==> src/rtl/full_adder_if.sv <==
// Bundle of the full_adder data, control and status signals; the clock and reset stay outside.
// in_valid qualifies a/b/cin for one cycle with no backpressure; out_valid follows it one cycle later.
interface full_adder_if #(
    parameter int CNT_W = 8
);
    logic             a;
    logic             b;
    logic             cin;
    logic             in_valid;
    logic             ser_mode;
    logic             ser_start;
    logic             cnt_clr;
    logic             sum;
    logic             carry;
    logic             sum_q;
    logic             carry_q;
    logic             out_valid;
    logic [CNT_W-1:0] carry_cnt;

    modport master (
        output a, b, cin, in_valid, ser_mode, ser_start, cnt_clr,
        input  sum, carry, sum_q, carry_q, out_valid, carry_cnt
    );

    modport slave (
        input  a, b, cin, in_valid, ser_mode, ser_start, cnt_clr,
        output sum, carry, sum_q, carry_q, out_valid, carry_cnt
    );
endinterface

==> src/rtl/full_adder.sv <==
// One-bit full adder with a registered stage and a saturating carry-event counter.
// Define FULL_ADDER_SERIAL_EN to build the bit-serial carry chain (ser_c register and cin mux).
module full_adder #(
    parameter int CNT_W = 8
) (
    input logic        clk,
    input logic        rst,
    full_adder_if.slave bus
);
    logic cin_eff;

`ifdef FULL_ADDER_SERIAL_EN
    logic ser_c;

    // The LSB of a serial word takes the external carry-in; later bits take the chained carry.
    assign cin_eff = (bus.ser_mode && !bus.ser_start) ? ser_c : bus.cin;

    always_ff @(posedge clk or posedge rst) begin
        if (rst) begin
            ser_c <= 1'b0;
        end else if (bus.ser_mode && bus.in_valid) begin
            ser_c <= bus.carry;
        end
    end
`else
    logic unused_ser;

    assign cin_eff    = bus.cin;
    assign unused_ser = bus.ser_mode ^ bus.ser_start;
`endif

    assign bus.sum   = bus.a ^ bus.b ^ cin_eff;
    assign bus.carry = (bus.a & bus.b) | (bus.a & cin_eff) | (bus.b & cin_eff);

    always_ff @(posedge clk or posedge rst) begin
        if (rst) begin
            bus.sum_q     <= 1'b0;
            bus.carry_q   <= 1'b0;
            bus.out_valid <= 1'b0;
        end else begin
            bus.out_valid <= bus.in_valid;
            if (bus.in_valid) begin
                bus.sum_q   <= bus.sum;
                bus.carry_q <= bus.carry;
            end
        end
    end

    always_ff @(posedge clk or posedge rst) begin
        if (rst) begin
            bus.carry_cnt <= '0;
        end else if (bus.cnt_clr) begin
            bus.carry_cnt <= '0;
        end else if (bus.in_valid && bus.carry && (bus.carry_cnt != {CNT_W{1'b1}})) begin
            bus.carry_cnt <= bus.carry_cnt + 1'b1;
        end
    end
endmodule

==> src/flat_wrapper.sv <==
// flat-port wrapper written by rule: the top's interface ports become plain ports
module full_adder_flat 
#(
    parameter int CNT_W = 8
)
  (clk, rst, bus_a, bus_b, bus_cin, bus_in_valid, bus_ser_mode, bus_ser_start, bus_cnt_clr, bus_sum, bus_carry, bus_sum_q, bus_carry_q, bus_out_valid, bus_carry_cnt);
  full_adder_if #(.CNT_W(CNT_W)) bus_i ();
  input logic clk;
  input logic rst;
  input wire logic [$bits(bus_i.a)-1:0] bus_a;
  input wire logic [$bits(bus_i.b)-1:0] bus_b;
  input wire logic [$bits(bus_i.cin)-1:0] bus_cin;
  input wire logic [$bits(bus_i.in_valid)-1:0] bus_in_valid;
  input wire logic [$bits(bus_i.ser_mode)-1:0] bus_ser_mode;
  input wire logic [$bits(bus_i.ser_start)-1:0] bus_ser_start;
  input wire logic [$bits(bus_i.cnt_clr)-1:0] bus_cnt_clr;
  output wire logic [$bits(bus_i.sum)-1:0] bus_sum;
  output wire logic [$bits(bus_i.carry)-1:0] bus_carry;
  output wire logic [$bits(bus_i.sum_q)-1:0] bus_sum_q;
  output wire logic [$bits(bus_i.carry_q)-1:0] bus_carry_q;
  output wire logic [$bits(bus_i.out_valid)-1:0] bus_out_valid;
  output wire logic [$bits(bus_i.carry_cnt)-1:0] bus_carry_cnt;
  assign bus_i.a = bus_a;
  assign bus_i.b = bus_b;
  assign bus_i.cin = bus_cin;
  assign bus_i.in_valid = bus_in_valid;
  assign bus_i.ser_mode = bus_ser_mode;
  assign bus_i.ser_start = bus_ser_start;
  assign bus_i.cnt_clr = bus_cnt_clr;
  assign bus_sum = bus_i.sum;
  assign bus_carry = bus_i.carry;
  assign bus_sum_q = bus_i.sum_q;
  assign bus_carry_q = bus_i.carry_q;
  assign bus_out_valid = bus_i.out_valid;
  assign bus_carry_cnt = bus_i.carry_cnt;
  full_adder #(.CNT_W(CNT_W)) u_core (.clk(clk), .rst(rst), .bus(bus_i));
endmodule
==> config.mk <==
export PLATFORM = ihp-sg13g2
export DESIGN_NAME = full_adder_flat
export DESIGN_NICKNAME = d
export VERILOG_FILES = /design/src/rtl/full_adder_if.sv /design/src/rtl/full_adder.sv /design/src/flat_wrapper.sv
export SDC_FILE = /design/constraint.sdc
export NUM_CORES = 1
export LEC_CHECK = 0
export BUFFER_PORTS_ARGS = -buffer_cell sg13g2_buf_4
export CAP_MARGIN = 20
export CORE_AREA = 18 18 81 84
export CTS_CLUSTER_DIAMETER = 200
export CTS_CLUSTER_SIZE = 7
export DETAILED_ROUTE_END_ITERATION = 12
export DIE_AREA = 0 0 99 102
export GPL_TIMING_DRIVEN = 0
export PLACE_DENSITY_LB_ADDON = 0.08
export SLEW_MARGIN = 20
export SYNTH_ARGS = -nofsm -noshare
export SYNTH_HDL_FRONTEND = slang
export SYNTH_SLANG_ARGS = --single-unit
==> constraint.sdc <==
create_clock -name clk -period 1.3 [get_ports clk]
set_input_delay 0.13 -clock clk [delete_from_list [all_inputs] [get_ports clk]]
set_output_delay 0.13 -clock clk [all_outputs]
set_load 0.01 [all_outputs]
==> results.cfg, run 1 <==
[grt]
grt_pass1_vias = 493
grt_util_all_layers = 0.0306
overflow = 0
grt_max_degree = 9
grt_antenna_before_repair = 0
grt_pass1_wl_mm = 3.25

[die]
io_pins = 22
floorplan.rows = 17
tap_cells = 0
dieArea_sq_um = 10100
die_y_um = 102
initial_core_util = 0.258
core_sq_um = 4010
die_w_um = 99

[finish]
mostFrequentLayoutCells = buf_4, dfrbpq_1, a21oi_1
layout_commonest_cell = buf_4
drive_gt1_frac = 0.253
n_antenna_cell = 0
nFillCells = 280
multiInputGateArea_sq_um = 457
final_nets = 97
flow.area_growth_from_synthesis_pct = 29.8
seqCellArea_sq_um = 539

[job]
cap_violations = 0

[sta]
setup_tns_ps = 0
tightestPinTransition_ps = 313
hold_viol_final = 0
skew_ps = 9.70
setup_viol = 0
fin_crit_ps = 1120
drv_fanout = 0
drv_slew = 0
slew_headroom = 0.875
rsz0062_at_grt = no
post-route-period-util = 0.865
fmax_mhz = 889

[synthesis]
synth_comb_area_leader = simple AND/OR/NAND/NOR gates
yosysTopAreaCell = dfrbpq_1
synth_cell_types = 18
avgSynthCellArea_sq_um = 16.4
netlist_instances = 63
ys_seq_elements = 11
ys_warn_count = 1
yosys-top-cells-area = dfrbpq_1, a21oi_1, nor3_1
synth_area_sq_um = 1040
synth-compound-area-share = 0.133
muxShareOfSynthArea = 0.0175
yosysTopAreaCellShare = 0.520
synth_xor_area_frac = 0.0280
syn-num-nets = 72
ys_seq_area_frac = 0.520
yosys.area_share.simple = 0.263

[critical_path]
critPathLaunchType = register
critPathMostFrequentCell = nand4_1
path_cells = nand4_1 > nor4_2 > nand4_1 > a21oi_1
slowest_stage = nor4_2
required_ps = 1350
crit_buf_inv = 0
crit_fanout = 7
crit_type = register to register
path_delay_family = simple AND/OR/NAND/NOR gates
slowest_delay_ps = 290
crit_arrival_ps = 1180
endpoint_kind = register

[cts]
cts_sinks = 11
path_clk_slew_ps = 70
holdBufCountCts = 0
cts_resized = 0
clk-insertion-delay-late_ps = 170
cts_buffer_depth = 2
numCtsBuffers = 3
cts_tree = done
cts_setup_buffers = 0
cts-root-buf = buf_2
htree_levels = 1

[hold_path]
hp-class = input pin to register

[routing]
drtAntennaViolNets = 0
vias_per_cell = 5.75
vias = 500
drtPass1Iterations = 4
routedWlPerCell_um = 23.2
drtIter0Drc = 27
drt_wl_total_mm = 2.02
drc = 0

[power]
power.total_uw = 668
ir_worst_vdd_v = 0.00180
p_per_area_nw_per_um2 = 497
leakage_uw = 0.169

[placement]
port_buffers = 18
place_congestion = 0.455
dp_hpwl_mm = 1.61

[outcome]
run_status = finished, final reports clean
==> flip-flops by register name (all words and copies together) (netlist names) <==
name,count
u_core.bus.carry_cnt,8
u_core.bus.carry_q,1
u_core.bus.sum_q,1
u_core.bus.out_valid,1
==> path summary, 6_finish.rpt <==
check	startpoint	to	depth (start not counted)	slack, ps
setup / recovery	u_core.bus.carry_cnt[0]	u_core.bus.carry_cnt[7]	4	180
hold / removal	bus_in_valid	u_core.bus.out_valid	1	60
setup reg to reg	u_core.bus.carry_cnt[0]	u_core.bus.carry_cnt[7]	4	180
hold reg to reg	u_core.bus.sum_q	u_core.bus.sum_q	1	330
max in group asynchronous	rst	u_core.bus.carry_cnt[6]	3	760
min in group asynchronous	rst	u_core.bus.carry_cnt[7]	2	230
==> per-layer routing <==
layer	vias to the layer above	routed length, um	track usage
Metal1	288	-	-
Metal2	208	1220	0.0799
Metal3	4	795	0.0457
Metal4	0	3	0
Metal5	-	0	0
==> where the power goes <==
part | total, uW | internal [uW] | switching [uW]
clock network | 122 | 48.6 | 73.5
logic | 71.4 | 38.8 | 32.6
registers | 474 | 468 | 6.40
==> metrics by stage <==
stage                     hold WS [ps]  cell area (sq um)  setup WS (ps)  utilization  std cells
after floorplan                    162               1040            331            -         63
after global placement             232               1300            192        0.324         81
after detailed placement           233               1310            197        0.327         83
after CTS                         51.6               1340            162        0.335         87
after global routing              35.0               1340           40.1        0.335         87
final                             58.7               1340            176        0.335         87
==> synthesized netlist by cell type <==
master,n
buf_1,1
mux2_1,1
nor3_1,7
and3_1,2
and2_1,1
a21oi_1,9
o21ai_1,2
nand4_1,3
and4_1,1
nor2_1,7
nor4_2,1
xnor2_1,2
inv_1,6
nor4_1,2
nand3_1,2
a21o_1,3
nand2_1,2
dfrbpq_1,11
==> logic make-up after synthesis <==
family | Yosys count
DFF | 11
buffers and inverters | 7
and+or+nand+nor | 28
muxes | 1
AOI/OAI and AO/OA | 14
xor gates and xnor gates | 2
==> cell type report <==
cell class,instances,area share
Multi-Input combinational cell,45,0.340
Timing Repair Buffer,20,0.205
Inverter,6,0.0243
Buffer,1,0.00540
Sequential cell,11,0.401
Clock buffer,3,0.0202
Clock inverter,1,0.00405
(Power assumes the default switching activity.)
==> run 2: changes to the inputs <==
RECOVER_POWER = 25   (was default)
==> run 2 against run 1 <==
Worst setup slack barely moved. Register-to-register slack hardly changed. Core utilization decreased by 0.36 points. Non-clock buffer count unchanged. Critical endpoint unchanged.
==> results.cfg, run 2 (synthesized netlist as in run 1, its figures left out) <==
[outcome]
run_status = finished, final reports clean

[finish]
fin_area_sq_um = 1330
layout_commonest_cell = buf_4
drive_gt1_frac = 0.218
top_register = u_core.bus.carry_cnt
largest_reg_flops = 8
mostFrequentLayoutCells = buf_4, dfrbpq_1, a21oi_1
instances_no_fill = 87
final_nets = 97
n_antenna_cell = 0
flow.area_growth_from_synthesis_pct = 28.4

[cts]
cts-root-buf = buf_2
cts_sinks = 11
path_clk_slew_ps = 70
holdBufCountCts = 0
clk-insertion-delay-late_ps = 170
htree_levels = 1
numCtsBuffers = 3
cts_setup_buffers = 0
cts_resized = 0
cts_buffer_depth = 2
cts_tree = done

[sta]
fmax_mhz = 890
slew_headroom = 0.875
setup_tns_ps = 0
fin_crit_ps = 1120
post-route-period-util = 0.865
setup_viol = 0
hold_viol_final = 0
drv_slew = 0
holdWs_ps = 77.2
tightestPinTransition_ps = 313
drv_fanout = 0
skew_ps = 9.70
rsz0062_at_grt = no

[routing]
routedWlPerCell_um = 23.2
drtPass1Iterations = 4
drtAntennaViolNets = 0
drtIter0Drc = 28
vias = 502
vias_per_cell = 5.77
drt_wl_total_mm = 2.02
drc = 0

[grt]
overflow = 0
grt_util_all_layers = 0.0306
grt_max_degree = 9
grt_pass1_vias = 493
grt_antenna_before_repair = 0
grt_pass1_wl_mm = 3.25

[critical_path]
path_delay_family = simple AND/OR/NAND/NOR gates
slowest_stage = nor4_2
crit_fanout = 7
required_ps = 1350
crit_type = register to register
crit_arrival_ps = 1180
reg2reg_slack_ps = 180
crit_buf_inv = 0
critPathMostFrequentCell = nand4_1
path_cells = nand4_1 > nor4_2 > nand4_1 > a21oi_1
slowest_delay_ps = 290
endpoint_kind = register
critPathLaunchType = register

[die]
core_sq_um = 4010
io_pins = 22
die_w_um = 99
die_y_um = 102
initial_core_util = 0.258
floorplan.rows = 17
tap_cells = 0
dieArea_sq_um = 10100

[job]
cap_violations = 0

[placement]
place_congestion = 0.455
place_area_sq_um = 1310
numPlacedInstances = 83
port_buffers = 18
dp_hpwl_mm = 1.61

[power]
p_per_area_nw_per_um2 = 500
ir_worst_vdd_v = 0.00180
leakage_uw = 0.170
power.total_uw = 666

[hold_path]
hp-class = input pin to register
## run 2: power by group
part           switching [uW]  internal, uW
clock                    73.5          48.6
sequential               6.39           468
combinational            32.5          36.6
## run 2: metrics by stage
stage,setup slack (ps),util
finish,176,0.332
global placement,192,0.324
floorplan,331,-
CTS,162,0.335
detailed placement,197,0.327
global route,40.1,0.332
## run 2: final cells by class
type                            instances  area (sq um)
Buffer                                  1          7.26
Clock buffer                            3          27.2
Clock inverter                          1          5.44
Fill cell                             279          2680
Inverter                                6          32.7
Multi-Input combinational cell         45           457
Sequential cell                        11           539
Timing Repair Buffer                   20           261
## run 2: metal layers
layer   share of wire  up-vias  wire length (um)  GRT usage
Metal3           0.39        7               794     0.0457
Metal5              0        -                 0          0
Metal1              -      288                 -          -
Metal4         0.0040        0                 8          0
Metal2           0.60      207              1210     0.0799
## run 2: final timing paths
| kind | end | from | cells past startpoint |
|---|---|---|---|
| setup reg to reg | u_core.bus.carry_cnt[7] | u_core.bus.carry_cnt[0] | 4 |
| setup / recovery | u_core.bus.carry_cnt[7] | u_core.bus.carry_cnt[0] | 4 |
| min in group asynchronous | u_core.bus.carry_cnt[7] | rst | 2 |
| max in group asynchronous | u_core.bus.carry_cnt[6] | rst | 3 |
| hold / removal | u_core.bus.out_valid | bus_in_valid | 1 |
| hold reg to reg | u_core.bus.sum_q | u_core.bus.sum_q | 1 |
==> run 3: changes to the inputs <==
ABC_AREA = 1   (was default)
CELL_PAD_IN_SITES_DETAIL_PLACEMENT = 0   (was default)
CELL_PAD_IN_SITES_GLOBAL_PLACEMENT = 1   (was default)
CORE_AREA = 22 22 85 88   (was 18 18 81 84)
DIE_AREA = 0 0 107 110   (was 0 0 99 102)
==> run 3 against run 2 <==
Clock-buffer cell count is the same. Core utilization is 2.0 points higher. Synthesized cell count is 17% higher. Critical path depth grew 3. Via count increased by 9.4%. First-iteration DRC count unchanged. Global-route usage is 0.14 points lower. Final cell count grew 22%. Cell area up 6.8%. Clock skew up 7.7 ps. Register-to-register slack worse by 50 ps. Critical endpoint is now u_core.bus.carry_cnt[6].
==> results.cfg, run 3 <==
[outcome]
run_status = finished, final reports clean

[routing]
top_layer_used = Metal3
drc = 0
drt_wl_total_mm = 2.24
vias_per_cell = 5.18
metal3WireLength_mm = 1.10
drtAntennaViolNets = 0
metal4WireLength_um = 0
drtPass1Iterations = 2
routedWlPerCell_um = 21.1
drtIter0Drc = 28
wl_metal2_mm = 1.14
vias = 549

[sta]
fmax_mhz = 855
drv_fanout = 0
holdWs_ps = 92.7
hold_viol_final = 0
setup_viol = 0
skew_ps = 17.4
fin_crit_ps = 1170
drv_slew = 0
slew_headroom = 0.898
tightestPinTransition_ps = 256
post-route-period-util = 0.900
setup_tns_ps = 0

[synthesis]
ys_warn_count = 1
yosys-top-cells-area = dfrbpq_1, nand2_1, nand3_1
ys_seq_area_frac = 0.513
synth_comb_area_leader = simple AND/OR/NAND/NOR gates
synth_area_sq_um = 1050
syn-num-nets = 83
netlist_instances = 74
synth-compound-area-share = 0.0362
ys_seq_elements = 11
yosysTopAreaCellShare = 0.513
synthFlopType = dfrbpq_1
synth_xor_area_frac = 0
synth_cell_types = 15
muxShareOfSynthArea = 0.0173
yosys.area_share.simple = 0.375
synth.most_common_cell = nand2_1
synth_common_cells = nand2_1, dfrbpq_1, inv_1
avgSynthCellArea_sq_um = 14.2
yosysTopAreaCell = dfrbpq_1

[cts]
numCtsBuffers = 3
cts_tree = done
cts_buffer_depth = 2
path_clk_slew_ps = 80
cts-root-buf = buf_2
holdBufCountCts = 0
clk-insertion-delay-late_ps = 180
htree_levels = 1
cts_sinks = 11

[placement]
port_buffers = 19
dp_hpwl_mm = 1.73
place_congestion = 0.494

[job]
cap_violations = 0

[critical_path]
path_cells = nand3_1 > nor3_2 > nand4_1 > nand2_2 > buf_2 > nand3_1 > nand2_1
crit_type = register to register
critPathLaunchType = register
crit_arrival_ps = 1230
slowest_stage = dfrbpq_1
required_ps = 1370
endpoint_kind = register
critPathMostFrequentCell = nand3_1
slowest_delay_ps = 230
crit_fanout = 4

[die]
die_y_um = 110
dieArea_sq_um = 11800
io_pins = 22
initial_core_util = 0.260
floorplan.rows = 17
die_w_um = 107
core_sq_um = 4040
tap_cells = 0

[grt]
overflow = 0
grt_pass1_vias = 581
grt_antenna_before_repair = 0
grt_pass1_wl_mm = 3.58
grt_util_all_layers = 0.0291
grt_max_degree = 9

[finish]
mostFrequentLayoutCells = nand2_1, buf_4, inv_1
flow.area_growth_from_synthesis_pct = 35.2
n_antenna_cell = 0
drive_gt1_frac = 0.236
largest_reg_flops = 8
final_nets = 116
layout_commonest_cell = nand2_1
top_register = u_core.bus.carry_cnt

[power]
p_per_area_nw_per_um2 = 481
leakage_uw = 0.167
ir_worst_vdd_v = 0.00248

[hold_path]
hp-class = input pin to register
[run 3: logic make-up after synthesis]
| logic type | after synthesis |
|---|---|
| flip-flops | 11 |
| buffers and inverters | 11 |
| AO/OA/AOI/OAI | 4 |
| AND/OR/NAND/NOR | 47 |
| multiplexers | 1 |
[run 3: repair_timing]
| action | 4_1_cts | 5_1_grt |
|---|---|---|
| setup endpoints to repair | 0 | 6 |
| setup buffers | 0 | 7 |
| resized for setup | 0 | 1 |
[run 3: layout make-up]
type / instances / area [sq um]
timing repair buffer: 28 / 336
sequential: 11 / 541
clock inverter: 1 / 5.44
clock buffer: 3 / 27.2
fill: 280 / 2620
inverter: 11 / 61.7
multi-input combinational: 52 / 450
[run 3: critical path: cells and delay by family (launching register included)]
kind	cells	cell delay, ps
buffers and inverters	1	110
flip-flops	1	230
AND/OR/NAND/NOR	6	700
[run 3: final timing paths]
kind / start / end / slack (ps) / cells past startpoint
worst max-delay path: u_core.bus.carry_cnt[2] / u_core.bus.carry_cnt[6] / 130 / 7
max in group asynchronous: rst / u_core.bus.carry_cnt[1] / 600 / 3
worst max register to register: u_core.bus.carry_cnt[2] / u_core.bus.carry_cnt[6] / 130 / 7
min in group asynchronous: rst / u_core.bus.sum_q / 370 / 2
worst min register to register: u_core.bus.carry_q / u_core.bus.carry_q / 300 / 2
worst min-delay path: bus_in_valid / u_core.bus.out_valid / 90 / 1
[run 3: per-stage QoR]
stage | instances | setup slack [ps] | utilization | total power, uW | instance area [sq um]
2_1_floorplan | 74 | 268 | - | 517 | 1050
3_3_place_gp | 93 | 41.7 | 0.328 | 566 | 1330
3_5_place_dp | 95 | 60.8 | 0.332 | 568 | 1340
4_1_cts | 99 | 21.7 | 0.340 | 691 | 1370
5_1_grt | 106 | -6.30 | 0.352 | 714 | 1420
6_report | 106 | 130 | 0.352 | 683 | 1420
[run 3: power breakdown]
part	internal (uW)	switching, uW
logic	40.1	37.8
registers	471	8.32
clock network	48.7	76.8
[run 3: per-layer routing]
metal / up-vias / GRT usage
Metal5: - / 0
Metal4: 0 / 0
Metal3: 0 / 0.0510
Metal2: 237 / 0.0670
Metal1: 312 / -
